==> src/rtl/pipeline_hazard_ctrl.sv <==
// pipeline_hazard_ctrl: front-end stall/flush sequencer with load-use detection and stall counter
module pipeline_hazard_ctrl #(
    parameter int LOAD_STALL_CYCLES = 1,
    parameter int FLUSH_CYCLES      = 2,
    parameter int CNT_W             = 8
) (
    input  logic             clk,
    input  logic             rst,
    input  logic             dec_valid,
    input  logic [2:0]       dec_num_Rm,
    input  logic [2:0]       dec_num_Rn,
    input  logic [2:0]       dec_used_RmRnRd,
    input  logic             rr_loads,
    input  logic [2:0]       rr_num_Rd,
    input  logic             mem_busy,
    input  logic             branch_taken,
    output logic             update_fetch,
    output logic             update_readreg,
    output logic             bubble,
    output logic             flush,
    output logic [1:0]       state,
    output logic [CNT_W-1:0] stall_count
);
    typedef enum logic [1:0] {RUN = 2'd0, LOAD_STALL = 2'd1, MEM_WAIT = 2'd2, FLUSH = 2'd3} state_t;
    // action vectors are {update_fetch, update_readreg, bubble, flush}
    localparam logic [3:0] A_GO   = 4'b1100;
    localparam logic [3:0] A_HOLD = 4'b0000;
    localparam logic [3:0] A_BUB  = 4'b0110;
    localparam logic [3:0] A_FL   = 4'b1111;
    localparam logic [3:0] LS_RELOAD = 4'(LOAD_STALL_CYCLES - 1);
    localparam logic [3:0] FL_RELOAD = 4'(FLUSH_CYCLES - 1);
    state_t           r_state, w_state_nx;
    logic [3:0]       r_cnt, w_cnt_nx;
    logic [3:0]       w_act;
    logic [CNT_W-1:0] r_stall_count;
    logic             w_hazard;
    assign w_hazard = dec_valid & rr_loads &
                      ((dec_used_RmRnRd[2] & (dec_num_Rm == rr_num_Rd)) |
                       (dec_used_RmRnRd[1] & (dec_num_Rn == rr_num_Rd)));
    // next state, counter and action; MEM_WAIT without mem_busy falls through to RUN evaluation
    always_comb begin
        w_state_nx = r_state;
        w_cnt_nx   = r_cnt;
        w_act      = A_GO;
        if (r_state == FLUSH) begin
            if (mem_busy) begin
                w_act = A_HOLD;
            end else if (branch_taken) begin
                w_act      = A_FL;
                w_state_nx = (FLUSH_CYCLES == 1) ? RUN : FLUSH;
                w_cnt_nx   = (FLUSH_CYCLES == 1) ? 4'd0 : FL_RELOAD;
            end else begin
                w_act      = A_FL;
                w_state_nx = (r_cnt == 4'd1) ? RUN : FLUSH;
                w_cnt_nx   = r_cnt - 4'd1;
            end
        end else if (mem_busy) begin
            w_act      = A_HOLD;
            w_state_nx = MEM_WAIT;
            w_cnt_nx   = 4'd0;
        end else if (branch_taken) begin
            w_act      = A_FL;
            w_state_nx = (FLUSH_CYCLES == 1) ? RUN : FLUSH;
            w_cnt_nx   = (FLUSH_CYCLES == 1) ? 4'd0 : FL_RELOAD;
        end else if (r_state == LOAD_STALL) begin
            w_act      = A_BUB;
            w_state_nx = (r_cnt == 4'd1) ? RUN : LOAD_STALL;
            w_cnt_nx   = r_cnt - 4'd1;
        end else if (w_hazard) begin
            w_act      = A_BUB;
            w_state_nx = (LOAD_STALL_CYCLES == 1) ? RUN : LOAD_STALL;
            w_cnt_nx   = (LOAD_STALL_CYCLES == 1) ? 4'd0 : LS_RELOAD;
        end else begin
            w_state_nx = RUN;
            w_cnt_nx   = 4'd0;
        end
    end
    // reset forces a frozen front end with a NOP into readreg
    assign update_fetch   = ~rst & w_act[3];
    assign update_readreg = ~rst & w_act[2];
    assign bubble         =  rst | w_act[1];
    assign flush          = ~rst & w_act[0];
    assign state          = r_state;
    assign stall_count    = r_stall_count;
    // state, counter and saturating stall counter registers
    always_ff @(posedge clk) begin
        if (rst) begin
            r_state       <= RUN;
            r_cnt         <= 4'd0;
            r_stall_count <= '0;
        end else begin
            r_state <= w_state_nx;
            r_cnt   <= w_cnt_nx;
            if (!update_fetch && r_stall_count != '1)
                r_stall_count <= r_stall_count + 1'b1;
        end
    end
endmodule

==> config.mk <==
export PLATFORM = ihp-sg13g2
export DESIGN_NAME = pipeline_hazard_ctrl
export DESIGN_NICKNAME = d
export VERILOG_FILES = /design/src/rtl/pipeline_hazard_ctrl.sv
export SDC_FILE = /design/constraint.sdc
export NUM_CORES = 1
export LEC_CHECK = 0
export BUFFER_PORTS_ARGS = -buffer_cell sg13g2_buf_2
export CAP_MARGIN = 20
export CORE_AREA = 35 35 98 101
export CTS_BUF_LIST = sg13g2_buf_4 sg13g2_buf_8
export DETAILED_ROUTE_END_ITERATION = 6
export DIE_AREA = 0 0 133 136
export PLACE_DENSITY = 0.77
export REMOVE_ABC_BUFFERS = 1
export SYNTH_ARGS = -nofsm -noshare
export SYNTH_HDL_FRONTEND = slang
export SYNTH_SLANG_ARGS = --single-unit
==> constraint.sdc <==
create_clock -name clk -period 3 [get_ports clk]
set_input_delay 0.75 -clock clk [delete_from_list [all_inputs] [get_ports clk]]
set_output_delay 0.75 -clock clk [all_outputs]
set_load 0.05 [all_outputs]
==> ihp-sg13g2_excerpts/config.mk <==
# From ihp-sg13g2/config.mk (excerpt)
# The design's config.mk overrides what is set with ?=.
export DONT_USE_CELLS += \
sg13g2_lgcp_1 \
sg13g2_sighold \
sg13g2_slgcp_1 \
sg13g2_dfrbp_2
export CORE_MARGIN ?= 17.5
export PLACE_DENSITY ?= 0.65
export MIN_ROUTING_LAYER    ?= Metal2
export MAX_ROUTING_LAYER    ?= Metal5
==> ihp-sg13g2_excerpts/tech.lef <==
# From ihp-sg13g2/lef/sg13g2_tech.lef (excerpt)
LAYER Metal1
  TYPE ROUTING ;
  DIRECTION HORIZONTAL ;
  PITCH 0.42 ;
  WIDTH 0.16 ;
END Metal1
LAYER Metal2
  TYPE ROUTING ;
  DIRECTION VERTICAL ;
  PITCH 0.48 ;
  WIDTH 0.20 ;
END Metal2
LAYER Metal3
  TYPE ROUTING ;
  DIRECTION HORIZONTAL ;
  PITCH 0.42 ;
  WIDTH 0.20 ;
END Metal3
LAYER Metal4
  TYPE ROUTING ;
  DIRECTION VERTICAL ;
  PITCH 0.48 ;
  WIDTH 0.20 ;
END Metal4
LAYER Metal5
  TYPE ROUTING ;
  DIRECTION HORIZONTAL ;
  PITCH 0.42 ;
  WIDTH 0.20 ;
END Metal5
# From ihp-sg13g2/lef/sg13g2_stdcell.lef (excerpt)
SITE CoreSite
  CLASS CORE ;
  SIZE 0.48 BY 3.78 ;
END CoreSite
==> ihp-sg13g2_excerpts/setRC.tcl <==
# From ihp-sg13g2/setRC.tcl (excerpt)
# kohm/um and pF/um, for estimates until the routed wires are extracted.
set_layer_rc -layer Metal2 -resistance 2.53519E-03 -capacitance 1.69121E-04
set_layer_rc -layer Metal3 -resistance 1.54329E-03 -capacitance 1.82832E-04
set_layer_rc -layer Metal4 -resistance 6.31424E-04 -capacitance 1.66454E-04
set_layer_rc -layer Metal5 -resistance 6.84051E-04 -capacitance 8.57431E-05
set_wire_rc -signal -resistance 2.07259E-03 -capacitance 1.73072E-04
set_wire_rc -clock -resistance 2.48603E-03 -capacitance 1.44812E-04
==> ihp-sg13g2_excerpts/cells.lib <==
/* An excerpt, not the whole library; the values are those that the flow read. It holds, for a
   selection of cell families, the type with the most instances after synthesis of the first run.
   Some cells of the worst setup path after synthesis of the first run are included. Some of that
   path's arcs have their delay table, with only the index points near the path's slews and loads.
   Where several tables fit an arc's edges, the slowest sets its delay; tables that set no delay on
   this path are left out. The other tables are samples, cut to their first index points. Everything
   else is left out. */
/* ihp-sg13g2/lib/sg13g2_stdcell_typ_1p20V_25C.lib */
library (sg13g2_stdcell_typ_1p20V_25C) {
  delay_model : table_lookup;
  capacitive_load_unit (1,pf);
  leakage_power_unit : "1pW";
  time_unit : "1ns";
  voltage_unit : "1V";
  nom_temperature : 25;
  nom_voltage : 1.2;
  operating_conditions (sg13g2_stdcell_typ_1p20V_25C) {
    process : 1;
    temperature : 25;
    voltage : 1.2;
  }
  power_lut_template (POWER_7x7ds1) {
    variable_1 : input_transition_time;
    variable_2 : total_output_net_capacitance;
  }
  lu_table_template (TIMING_DELAY_7x7ds1) {
    variable_1 : input_net_transition;
    variable_2 : total_output_net_capacitance;
  }
  power_lut_template (passive_POWER_7x1ds1) {
    variable_1 : input_transition_time;
  }
  cell (sg13g2_a21oi_1) {
    area : 9.072;
    cell_leakage_power : 114.477;
    pin (Y) {
      direction : "output";
      function : "!((A1*A2)+B1)";
      timing () {
        related_pin : "A2";
        timing_sense : negative_unate;
        timing_type : combinational;
        cell_rise (TIMING_DELAY_7x7ds1) {
          index_1 ("0.0966, 0.174");
          index_2 ("0.001, 0.0234, 0.039");
          values ( \
            "0.0831245, 0.219637, 0.310125", \
            "0.100136, 0.247476, 0.338835" \
          );
        }
      }
    }
    pin (A1) {
      direction : "input";
      capacitance : 0.00301392;
    }
    pin (A2) {
      direction : "input";
      capacitance : 0.00304949;
    }
    pin (B1) {
      direction : "input";
      capacitance : 0.00287829;
    }
  }
  cell (sg13g2_dfrbpq_1) {
    area : 48.9888;
    cell_leakage_power : 510.516;
    pin (Q) {
      direction : "output";
      function : "IQ";
    }
    pin (CLK) {
      direction : "input";
      capacitance : 0.00276968;
      internal_power () {
        rise_power (passive_POWER_7x1ds1) {
          index_1 ("0.0186, 0.0966, 0.174");
          values ( \
            "0.0110468, 0.0106605, 0.0106869" \
          );
        }
      }
    }
    pin (D) {
      direction : "input";
      capacitance : 0.00141962;
    }
    pin (RESET_B) {
      direction : "input";
      capacitance : 0.00508666;
    }
    ff (IQ,IQN) {
      clear : "RESET_B'";
      clocked_on : "CLK";
      next_state : "D";
    }
  }
  cell (sg13g2_nand2_1) {
    area : 7.2576;
    cell_leakage_power : 81.2456;
    pin (Y) {
      direction : "output";
      function : "!(A*B)";
    }
    pin (A) {
      direction : "input";
      capacitance : 0.00288593;
    }
    pin (B) {
      direction : "input";
      capacitance : 0.00297812;
    }
  }
  cell (sg13g2_nor2_1) {
    area : 7.2576;
    cell_leakage_power : 82.9235;
    pin (Y) {
      direction : "output";
      function : "!(A+B)";
    }
    pin (A) {
      direction : "input";
      capacitance : 0.00304068;
    }
    pin (B) {
      direction : "input";
      capacitance : 0.00291906;
    }
  }
  cell (sg13g2_nor2b_1) {
    area : 9.072;
    pin (Y) {
      direction : "output";
      function : "!(A+!B_N)";
      timing () {
        related_pin : "A";
        timing_sense : negative_unate;
        timing_type : combinational;
        cell_fall (TIMING_DELAY_7x7ds1) {
          index_1 ("0.0186, 0.0966");
          index_2 ("0.001, 0.0234, 0.039");
          values ( \
            "0.0218649, 0.0737125, 0.108211", \
            "0.0430792, 0.119788, 0.157283" \
          );
        }
      }
    }
    pin (A) {
      direction : "input";
      capacitance : 0.00292348;
    }
    pin (B_N) {
      direction : "input";
      capacitance : 0.00226593;
    }
  }
  cell (sg13g2_o21ai_1) {
    area : 9.072;
    pin (Y) {
      direction : "output";
      function : "!((A1+A2)*B1)";
      timing () {
        related_pin : "A2";
        timing_sense : negative_unate;
        timing_type : combinational;
        cell_rise (TIMING_DELAY_7x7ds1) {
          index_1 ("0.0186, 0.0966");
          index_2 ("0.039, 0.0648");
          values ( \
            "0.323736, 0.501108", \
            "0.359716, 0.537206" \
          );
        }
      }
    }
    pin (A1) {
      direction : "input";
      capacitance : 0.00337155;
    }
    pin (A2) {
      direction : "input";
      capacitance : 0.0033406;
    }
    pin (B1) {
      direction : "input";
      capacitance : 0.00320963;
    }
  }
  cell (sg13g2_xnor2_1) {
    area : 14.5152;
    cell_leakage_power : 194.767;
    pin (Y) {
      direction : "output";
      function : "!(A^B)";
      timing () {
        related_pin : "A";
        timing_sense : positive_unate;
        timing_type : combinational;
        when : "B";
        cell_rise (TIMING_DELAY_7x7ds1) {
          index_1 ("0.0186, 0.0966, 0.174");
          index_2 ("0.001, 0.0234, 0.039");
          values ( \
            "0.0729248, 0.140903, 0.184162", \
            "0.10391, 0.172873, 0.216345", \
            "0.125105, 0.195179, 0.238819" \
          );
        }
      }
      internal_power () {
        related_pin : "B";
        rise_power (POWER_7x7ds1) {
          index_1 ("0.0186, 0.0966, 0.174");
          index_2 ("0.001, 0.0234");
          values ( \
            "0.00795466, 0.0079216", \
            "0.00761747, 0.00777512", \
            "0.00762305, 0.00778906" \
          );
        }
      }
    }
    pin (A) {
      direction : "input";
      capacitance : 0.00562179;
    }
    pin (B) {
      direction : "input";
      capacitance : 0.00508831;
    }
  }
}
* Word-level counts from Yosys, hierarchy flattened
Index checks and enable logic that the tools add are counted.
** Word-level totals
- Bits in registers :: 14
- Bits of input ports :: 18
** Operators by class
- $add $sub $neg :: 2
- Equality and inequality tests :: 7
- Mux-type cells :: 20
- Bitwise logic cells :: 10
- Reductions and logical operators :: 2
** Operators by type and width (number)
- $mux 4 :: 12
- $mux 2 :: 6
- $add 8x1->8 const B :: 1
- $ne 8x8->1 const B :: 1
- $and 1x1->1 :: 7
- $eq 3x3->1 :: 2
- $eq 4x1->1 const B :: 1
- $sub 4x1->4 const B :: 1
- $eq 2x1->1 const B :: 1
- $eq 2x2->1 const B :: 1
- $mux 1 :: 2
- $ne 2x2->1 const B :: 1
- $or 1x1->1 :: 2
- $logic_and 1x1->1 :: 1
- $logic_not 1->1 :: 1
- $not 1->1 :: 1

* Depth between registers and ports, before layout
Gate-level depths: netlist of the first run.
- Depth in word-level cells :: 12
- Gate-level depth with buffers :: 7
- Gate-level depth less buffers :: 6

* Least setup slack after synthesis of the first run
OpenSTA, ideal clock, no wires.
- Path kind :: in2out
- From :: input rr_num_Rd[0]
- To :: output bubble
- Data arrival time :: 1.526 ns
- Required time :: 2.250 ns
- Slack :: 0.724 ns
- Stages :: 5
- Path buffers :: 0
- Cells stage by stage :: xnor2_1 > nand4_1 > a21oi_1 > nor2b_1 > o21ai_1
** On the way
- Word-level cells in the longest chain between the ends :: 10
- Elaborated cells between the ends (all ways) :: 12
- Those cells by class :: eq/ne: 2; mux: 5; bitwise: 5
** Ends and longest elaborated chain
- from (decl) :: line 14 : input logic [2:0] rr_num_Rd,
- $eq 3x3->1 (on tied branches) :: line 38, 39
- $and 1x1->1 (on tied branches) :: line 38, 39
- $or 1x1->1 * :: line 38 : ((dec_used_RmRnRd[2] & (dec_num_Rm == rr_num_Rd)) |
- $and 1x1->1 * :: line 37 : assign w_hazard = dec_valid & rr_loads &
- $mux 4 * :: line 69 : end else if (w_hazard) begin
- $mux 4 * :: line 65 : end else if (r_state == LOAD_STALL) begin
- $mux 4 * :: line 61 : end else if (branch_taken) begin
- $mux 4 * :: line 57 : end else if (mem_busy) begin
- $mux 4 * :: line 45 : if (r_state == FLUSH) begin
- $or 1x1->1 * :: line 81 : assign bubble = rst | w_act[1];
- to (decl) :: line 19 : output logic bubble,
Every way passes the cells marked *; elsewhere a longest branch is shown, timed or not.

* Final worst setup path of the first run
- From :: input rr_num_Rd[0]
- To :: output update_fetch
** On the way
- Word-level cells in the longest chain between the ends :: 10
- Elaborated cells between the ends (all ways) :: 12
- Those cells by class :: eq/ne: 2; mux: 5; bitwise: 5
** Ends and longest elaborated chain
- $eq 3x3->1 (on tied branches) :: line 38, 39
- $and 1x1->1 (on tied branches) :: line 38, 39
- $or 1x1->1 * :: line 38
- $and 1x1->1 * :: line 37
- $mux 4 * :: line 69
- $mux 4 * :: line 65
- $mux 4 * :: line 61
- $mux 4 * :: line 57
- $mux 4 * :: line 45
- $and 1x1->1 * :: line 79 : assign update_fetch = ~rst & w_act[3];
- to (decl) :: line 17 : output logic update_fetch,
Marks and branches as above.

* Cells and area after synthesis of the first run, for the excerpt's cell types
** Cells by type
- dfrbpq_1 :: number 14, area 685.8 um2
- nor2_1 :: number 11, area 79.8 um2
- a21oi_1 :: number 9, area 81.6 um2
- nor2b_1 :: number 9, area 81.6 um2
- xnor2_1 :: number 8, area 116.1 um2
- nand2_1 :: number 8, area 58.1 um2
- o21ai_1 :: number 5, area 45.4 um2
- other types (18) :: number 46, area 528.0 um2
- all cells :: number 110, area 1676.5 um2

* Worst setup path after synthesis of the first run, arc by arc
OpenSTA, ideal clock, no wires.
** Launch
- Path kind :: in2out
- Input arrival :: 0.7500 ns
** Arc by arc
- xnor2_1 :: pins A -> Y, edge in and out rise -> rise, input slew 0.0000 ns, fanout 1, load capacitance 0.0031 pF, cell delay 0.0720 ns
- nand4_1 :: pins D -> Y, edge in and out rise -> fall, input slew 0.0546 ns, fanout 3, load capacitance 0.0087 pF, cell delay 0.1567 ns
- a21oi_1 :: pins A2 -> Y, edge in and out fall -> rise, input slew 0.1338 ns, fanout 1, load capacitance 0.0030 pF, cell delay 0.1039 ns
- nor2b_1 :: pins A -> Y, edge in and out rise -> fall, input slew 0.0628 ns, fanout 1, load capacitance 0.0032 pF, cell delay 0.0402 ns
- o21ai_1 :: pins A2 -> Y, edge in and out fall -> rise, input slew 0.0262 ns, fanout 1, load capacitance 0.0500 pF, cell delay 0.4028 ns
** End of the path
- Data arrival time :: 1.5257 ns
- Required time :: 2.2500 ns
- Slack :: 0.7243 ns

==> results of run 1 <==
state kept, by name, indices dropped and copies added, names as in the netlist:
register     flops
stall_count      8
state            2
r_cnt            4
synth_stat cells, types with 2 or more instances:
master    number
and2_1         2
and3_1         2
mux2_1         6
nand2b_1       2
dfrbpq_1      14
nor2b_1        9
nor2_1        11
a21o_1         3
nand3_1        6
a221oi_1       3
inv_1          5
nor3_1         2
a21oi_1        9
nand2_1        8
buf_4          3
nand4_1        5
o21ai_1        5
xnor2_1        8
where the power goes:
group | internal, uW | switching (uW) | total, uW
Sequential | 259 | 5.58 | 265
Combinational | 22.9 | 35.1 | 58.0
Clock | 37.0 | 38.7 | 75.8
Total | 319 | 79.4 | 398
cells in the final DEF, fill, tap and decap left out:
| master | n |
|---|---|
| a21o_1 | 3 |
| and4_1 | 1 |
| nand4_1 | 5 |
| nand3_1 | 6 |
| a21oi_2 | 1 |
| tiehi | 14 |
| and2_1 | 2 |
| nor3_1 | 2 |
| buf_2 | 30 |
| buf_4 | 3 |
| nor2_1 | 11 |
| nor4_1 | 1 |
| or2_2 | 1 |
| nand2b_1 | 2 |
| inv_1 | 5 |
| and3_1 | 2 |
| mux2_1 | 6 |
| xnor2_1 | 8 |
| nor2b_1 | 9 |
| a221oi_1 | 3 |
| a21oi_1 | 9 |
| dfrbpq_1 | 14 |
| o21ai_1 | 5 |
| buf_1 | 3 |
| or3_1 | 1 |
| nand2_1 | 8 |
area by class of cell:
class,count,area (sq um)
clock buffers,3,43.5
inverters,5,27.2
flip-flops and latches,14,686
tie cells,14,102
multi-input cells,86,905
fillers,235,1750
repair buffers,33,294
worst paths after layout:
kind | endpoint | slack (ns) | cells after the start
worst max-delay path | update_fetch | 0.64 | 7
worst min-delay path | stall_count[7]$_SDFFE_PP0P_ | 0.33 | 2
worst max register to register | stall_count[0]$_SDFFE_PP0P_ | 1.78 | 5
worst min register to register | stall_count[7]$_SDFFE_PP0P_ | 0.33 | 2
metrics by stage:
stage                     power, uW   util  hold slack (ns)
after floorplan                 303      -            0.299
after global placement          324  0.530            0.301
after detailed placement        326  0.530            0.318
after CTS                       400  0.541            0.332
after global routing            411  0.541            0.356
final                           398  0.541            0.328
kinds of logic after synthesis:
logic type | Yosys count | share of synthesized area
and+or+nand+nor | 51 | 0.273
other | 1 | 0.00433
buffers and inverters | 9 | 0.0465
AOI/OAI and AO/OA | 21 | 0.133
DFF | 14 | 0.409
xor gates and xnor gates | 8 | 0.0693
muxes | 6 | 0.0649
tightest hold or removal path, stage by stage, from the launching register on:
cell      delay, ns
dfrbpq_1       0.21
nand2_1        0.04
o21ai_1        0.04
metal layers:
metal,share of wire,track usage
Metal3,0.37,0.0395
Metal4,0.0094,0
Metal5,0,0
Metal2,0.62,0.0794
==> reports/results.tsv, run 1 <==
metric	value	unit
YS warnings	1	
DRC	0	
die area	18100	sq um
antenna cells	0	
I/O Buffers	30	
routed vias/inst	5.54	
initial antenna violation count	0	
Crit Path Max Fanout	7	
Place WS	0.646	ns
I/O pin count	32	
Hold Crit Start	stall_count[7]$_SDFFE_PP0P_	
Final setup viols	0	
RePlAce Congestion	0.506	
CTS tree	built	
core area	3800	sq um
Initial Util	0.441	
WL Metal4	36	um
DR vias	859	
ys flop type	dfrbpq_1	
Pwr per Cell Area	194	nW/um^2
PnR worst setup slack	0.638	ns
dpl cells	152	
Slew Limit Fails	0	
Syn Area/Cell	15.2	sq um
RSZ-0062 raised after global routing	false	
cell mode on critical path	buf_2	
peak supply drop	1.31	mV
CTS Buffer Depth	2	
H-tree depth	1	
Tap Cells	0	
Syn Inst Count	110	
drt total wl	3830	um
CTS Buf Count	3	
Core Rows	16	
Starting DRT DRC Count	41	
Worst path max stage delay	0.24	ns
post-synthesis cell area	1680	sq um
WP buf/inv	3	
critical path capture point type	output pin	
fmax	0.423	GHz
sequential fraction of the synthesis area	0.409	
Metal3 wire length	1430	um
DR pass1 iterations	4	
setup bufs post-CTS	0	
top cells by area, synth	dfrbpq_1 41%, xnor2_1 6.9%, mux2_1 6.5%	
chip width	133	um
Post-CTS Hold Buffers	0	
GRT Util Overall	0.0285	
critical-path cell list	buf_2 > xnor2_1 > nand4_1 > a21o_1 > nand2_1 > inv_1 > buf_2	
die height	136	um
Slowest-stage cell, CP	a21o_1	
clock-pin slew on the worst setup and hold paths	0.05	ns
crit path from	rr_num_Rd[0]	
Tmin final	2.36	ns
outcome	finished, final reports clean	
worst clock skew	0.000611	ns
Area Overhead vs Synth	22.7	%
post-synth top area cell	dfrbpq_1	
Avg WL per Cell	24.7	um
Hold Crit Class	flip-flop to flip-flop	
fin cells	155	
critical path class	primary input to output pin	
max cap viols	0	
final layout net count	175	
crit-path leading delay family	buffers and inverters	
Worst Tran Pin Value	0.224	ns
max-fanout violation count	0	
#FFs+latches synth	14	
WL Metal2	2360	um
share of layout cells above drive strength 1	0.226	
global-route wire length before repair	5590	um
Leak	0.114	uW
vias in the first global route	784	
CTS Sinks	14	
crit path DAT	1.61	ns
Yosys cell types	25	
Critical Path Start Type	primary input	
Synth top area share	0.409	
clock latency on the worst-skew pair	0.17	ns
setup_tns	0	ns
clk root buf	buf_4	
Congestion Overflow GR	0	
largest net degree at the start of global routing	9	
Post-CTS Resized	0	
final instance area	2060	sq um
Fin. Hold Viols	0	
area post-placement	2010	sq um
post-route clock period utilization	0.787	
post-route ant nets	0	
detailed placement HPWL	3290	um
Req. time, crit path	2.25	ns
RR Startpoint	stall_count[1]$_SDFFE_PP0P_	
Slew Limit Headroom	0.911	
Power figures use the tool's default switching activity.
==> inputs of run 2 (changes only) <==
--- a/config.mk
+++ b/config.mk
@@ -11,7 +11,7 @@
 export CTS_BUF_LIST = sg13g2_buf_4 sg13g2_buf_8
 export DETAILED_ROUTE_END_ITERATION = 6
 export DIE_AREA = 0 0 133 136
-export PLACE_DENSITY = 0.77
+export PLACE_DENSITY = 0.8
 export REMOVE_ABC_BUFFERS = 1
 export SYNTH_ARGS = -nofsm -noshare
 export SYNTH_HDL_FRONTEND = slang
==> constraint.sdc (replaced) <==
create_clock -name clk -period 2 [get_ports clk]
set_input_delay 0.5 -clock clk [delete_from_list [all_inputs] [get_ports clk]]
set_output_delay 0.5 -clock clk [all_outputs]
set_load 0.05 [all_outputs]
==> run 2 against run 1 <==
Effect of this change:
- setup slack got worse by 0.40 ns
- clock skew barely moved
- sequential share of layout area fell by 0.12 points
- critical path depth did not move
- clock power rose by 53%
- routed wire length rose by 3.8%
- sequential power rose by 50%
- utilization rose by 0.19 points
- largest power group unchanged
- die area did not move
- count of clock-buffer cells in the layout did not move
- first-iteration DRC count fell by 4.9%
- global-route usage rose by 0.20 points
==> reports/results.tsv, run 2 (same netlist as run 1, synthesis figures left out) <==
metric	value	unit
global-route wire length before repair	5960	um
Final setup viols	0	
Tmin final	1.76	ns
WL Metal2	2420	um
Post-CTS Resized	0	
Area Overhead vs Synth	23.2	%
crit path DAT	1.26	ns
routed vias/inst	5.53	
fmax	0.568	GHz
vias in the first global route	881	
Tap Cells	0	
max cap viols	0	
max-fanout violation count	0	
Pwr per Cell Area	291	nW/um^2
share of layout cells above drive strength 1	0.224	
chip width	133	um
Req. time, crit path	1.50	ns
total power	600	uW
Worst path max stage delay	0.19	ns
Worst Tran Pin Value	0.240	ns
Slew Limit Fails	0	
clock-pin slew on the worst setup and hold paths	0.05	ns
CTS Sinks	14	
setup bufs post-CTS	0	
most common cell after layout, fill and taps aside	buf_2	
Initial Util	0.441	
Avg WL per Cell	25.5	um
RSZ-0062 raised after global routing	false	
Congestion Overflow GR	0	
die area	18100	sq um
antenna cells	0	
largest net degree at the start of global routing	9	
Starting DRT DRC Count	39	
peak supply drop	1.37	mV
DRC	0	
Hold Crit Class	flip-flop to flip-flop	
final layout net count	176	
DR vias	863	
final instance area	2060	sq um
critical path class	primary input to output pin	
Crit Path Max Fanout	3	
Metal3 wire length	1510	um
Critical Path Start Type	primary input	
clk root buf	buf_4	
RePlAce Congestion	0.500	
CTS Buf Count	3	
I/O pin count	32	
WL Metal4	45	um
core area	3800	sq um
worst clock skew	0.000492	ns
H-tree depth	1	
Core Rows	16	
post-route clock period utilization	0.880	
Post-CTS Hold Buffers	0	
detailed placement HPWL	3370	um
die height	136	um
area post-placement	2020	sq um
GRT Util Overall	0.0305	
outcome	finished, final reports clean	
Leak	0.117	uW
max FFs per register	8	
Slew Limit Headroom	0.904	
critical-path cell list	buf_2 > xnor2_1 > nand4_1 > a21o_1 > nand2_1 > inv_1 > buf_2	
Fin. Hold Viols	0	
WP buf/inv	3	
post-route ant nets	0	
initial antenna violation count	0	
DR pass1 iterations	4	
drt total wl	3980	um
CTS tree	built	
most frequent cells in the layout	30 x buf_2, 14 x dfrbpq_1, 14 x tiehi	
CTS Buffer Depth	2	
Slowest-stage cell, CP	nand4_1	
crit-path leading delay family	buffers and inverters	
I/O Buffers	30	
critical path capture point type	output pin	
cell mode on critical path	buf_2	
clock latency on the worst-skew pair	0.18	ns
setup_tns	0	ns
## run 2: per-layer routing
layer,GRT usage,part of all wire,vias to the layer above
Metal3,0.0418,0.38,12
Metal2,0.0854,0.61,380
Metal1,-,-,471
Metal4,0,0.011,0
Metal5,0,0,-
## run 2: worst min-delay path, stage by stage, from the launching register on
cell and delay (ns):
dfrbpq_1 0.20, nand2_1 0.04, o21ai_1 0.05
## run 2: through the flow
| step | hold WS (ns) | setup WS, ns | utilization | cells |
|---|---|---|---|---|
| 2_1_floorplan | 0.299 | 0.224 | - | 119 |
| 3_3_place_gp | 0.298 | 0.250 | 0.531 | 153 |
| 3_5_place_dp | 0.304 | 0.237 | 0.531 | 153 |
| 4_1_cts | 0.320 | 0.234 | 0.543 | 156 |
| 5_1_grt | 0.345 | 0.172 | 0.543 | 156 |
| 6_report | 0.324 | 0.240 | 0.543 | 156 |
## run 2: path summary, 6_finish.rpt
path                                                     to                        start  slack (ns)  depth (start not counted)
worst max-delay path                           update_fetch                 rr_num_Rd[0]        0.24                          7
worst min-delay path            stall_count[7]$_SDFFE_PP0P_  stall_count[7]$_SDFFE_PP0P_        0.32                          2
worst max register to register  stall_count[1]$_SDFFE_PP0P_        state[0]$_SDFFE_PP0P_        0.76                          6
worst min register to register  stall_count[7]$_SDFFE_PP0P_  stall_count[7]$_SDFFE_PP0P_        0.32                          2
## run 2: report_power, final
| group | switching (uW) | total [uW] | internal (uW) |
|---|---|---|---|
| logic | 52.8 | 87.2 | 34.4 |
| registers | 8.10 | 397 | 389 |
| clock network | 60.6 | 116 | 55.5 |
| total | 121 | 600 | 478 |
## run 2: layout make-up
class	instances	area (sq um)
timing repair buffer	34	301
multi-input combinational	86	905
tie	14	102
sequential	14	686
inverter	5	27.2
clock buffer	3	43.5
fill	226	1740
==> inputs of run 3 (changes only) <==
==> config.mk (replaced) <==
export PLATFORM = ihp-sg13g2
export DESIGN_NAME = pipeline_hazard_ctrl
export DESIGN_NICKNAME = d
export VERILOG_FILES = /design/src/rtl/pipeline_hazard_ctrl.sv
export SDC_FILE = /design/constraint.sdc
export NUM_CORES = 1
export LEC_CHECK = 0
export CAP_MARGIN = 20
export CORE_AREA = 20 20 83 86
export CTS_BUF_LIST = sg13g2_buf_4 sg13g2_buf_8
export DETAILED_ROUTE_END_ITERATION = 6
export DIE_AREA = 0 0 103 106
export DONT_BUFFER_PORTS = 1
export PLACE_DENSITY = 0.7
export REMOVE_ABC_BUFFERS = 1
export SETUP_SLACK_MARGIN = 0.02
export SYNTH_ARGS = -nofsm -noshare
export SYNTH_HDL_FRONTEND = slang
export SYNTH_SLANG_ARGS = --single-unit
==> run 3 against run 2 <==
Effect of this change:
- sequential share of layout area grew 4.9 points
- clock power is 5% lower
- die area down 40%
- register-to-register slack lost 0.13 ns
- total power decreased by 4.8%
==> reports/results.tsv, run 3 (same netlist as run 1, synthesis figures left out) <==
metric	value	unit
CTS Buffer Depth	2	
hold endpoint	r_cnt[3]$_SDFFE_PP0P_	
outcome	finished, final reports clean	
critical path class	primary input to output pin	
drt total wl	3130	um
Worst R2R Path Depth	5	
DRC	0	
Post-CTS Resized	0	
Final setup viols	0	
share of layout cells above drive strength 1	0.0394	
hold path depth	2	
Leak	0.124	uW
Slew Limit Fails	0	
setup_tns	0	ns
final hold slack	0.333	ns
CTS Buf Count	3	
Critical Path Start Type	primary input	
max cap viols	0	
Req. time, crit path	1.50	ns
setup bufs post-CTS	0	
worst clock skew	0.00159	ns
Hold Crit Start	r_cnt[3]$_SDFFE_PP0P_	
post-route ant nets	0	
most frequent cells in the layout	14 x dfrbpq_1, 14 x tiehi, 11 x nor2_1	
clock latency on the worst-skew pair	0.17	ns
fill cell count	249	
Area Overhead vs Synth	7.36	%
GRT Util Overall	0.0433	
fmax	0.573	GHz
peak supply drop	1.84	mV
Worst R2R Setup Slack	0.63	ns
Worst Tran Pin Value	0.321	ns
final layout net count	147	
Crit Path Max Fanout	3	
Congestion Overflow GR	0	
largest net degree at the start of global routing	18	
core area	3770	sq um
Post-CTS Hold Buffers	0	
max FFs per register	8	
crit path DAT	1.25	ns
RR Startpoint	stall_count[1]$_SDFFE_PP0P_	
Metal3 wire length	1210	um
Starting DRT DRC Count	50	
CTS tree	built	
antenna cells	0	
CTS Sinks	14	
fin util	0.477	
DR vias	741	
Slowest-stage cell, CP	buf_1	
H-tree depth	1	
critical path capture point type	output pin	
initial antenna violation count	0	
chip width	103	um
I/O Buffers	0	
Pwr per Cell Area	317	nW/um^2
die area	10900	sq um
post-route clock period utilization	0.873	
Initial Util	0.444	
clk root buf	buf_4	
RePlAce Congestion	0.519	
WL Metal2	1850	um
WP buf/inv	1	
Worst path max stage delay	0.22	ns
DR pass1 iterations	4	
I/O pin count	32	
PnR worst setup slack	0.254	ns
critical-path cell list	xnor2_1 > nand4_1 > a21oi_1 > nor2b_1 > o21ai_1 > buf_1	
Slew Limit Headroom	0.872	
total power	571	uW
Avg WL per Cell	24.6	um
max-fanout violation count	0	
detailed placement HPWL	2620	um
Hold Crit Class	flip-flop to flip-flop	
Fin. Hold Viols	0	
global-route wire length before repair	5060	um
Tap Cells	0	
reg2reg end	stall_count[0]$_SDFFE_PP0P_	
clock-pin slew on the worst setup and hold paths	0.05	ns
Place WS	0.260	ns
Tmin final	1.75	ns
routed vias/inst	5.83	
die height	106	um
vias in the first global route	736	
RSZ-0062 raised after global routing	false	
Core Rows	16	
WL Metal4	67	um
crit-path leading delay family	simple AND/OR/NAND/NOR gates	
-- run 3: cell type report --
type	instances	area (sq um)	area share
Sequential cell	14	686	0.381
Inverter	5	27.2	0.0151
Clock buffer	3	43.5	0.0242
Timing Repair Buffer	5	36.3	0.0202
Tie cell	14	102	0.0565
Multi-Input combinational cell	86	905	0.503
-- run 3: tightest hold or removal path, delay by kind of cell (launching register included) --
kind	cells	cell delay [ns]
XOR/XNOR	1	0.08
flip-flops	1	0.19
AND/OR/NAND/NOR	1	0.03
-- run 3: per-layer routing --
layer   part of all wire  global-route usage  vias to the layer above
Metal5                 0                   0                        -
Metal4             0.021                   0                        0
Metal3              0.39              0.0569                       10
Metal2              0.59               0.127                      314
Metal1                 -                   -                      417
-- run 3: where the power goes --
group | switching [uW] | internal [uW]
Sequential | 14.6 | 389
Clock | 55.0 | 55.3
Combinational | 35.4 | 21.6
Total | 105 | 466
-- run 3: how the worst max path moves through the flow --
stage               depth (start not counted)         start  slack [ns]  endpoint
floorplan                                   5  rr_num_Rd[0]        0.22    bubble
global placement                            6  rr_num_Rd[0]        0.26    bubble
detailed placement                          6  rr_num_Rd[0]        0.26    bubble
CTS                                         6  rr_num_Rd[0]        0.25    bubble
global route                                6  rr_num_Rd[1]        0.13    bubble
finish                                      6  rr_num_Rd[0]        0.25    bubble
-- run 3: metrics by stage --
step,area (sq um),std cells
2_1_floorplan,1720,119
3_3_place_gp,1760,124
3_5_place_dp,1760,124
4_1_cts,1800,127
5_1_grt,1800,127
6_report,1800,127
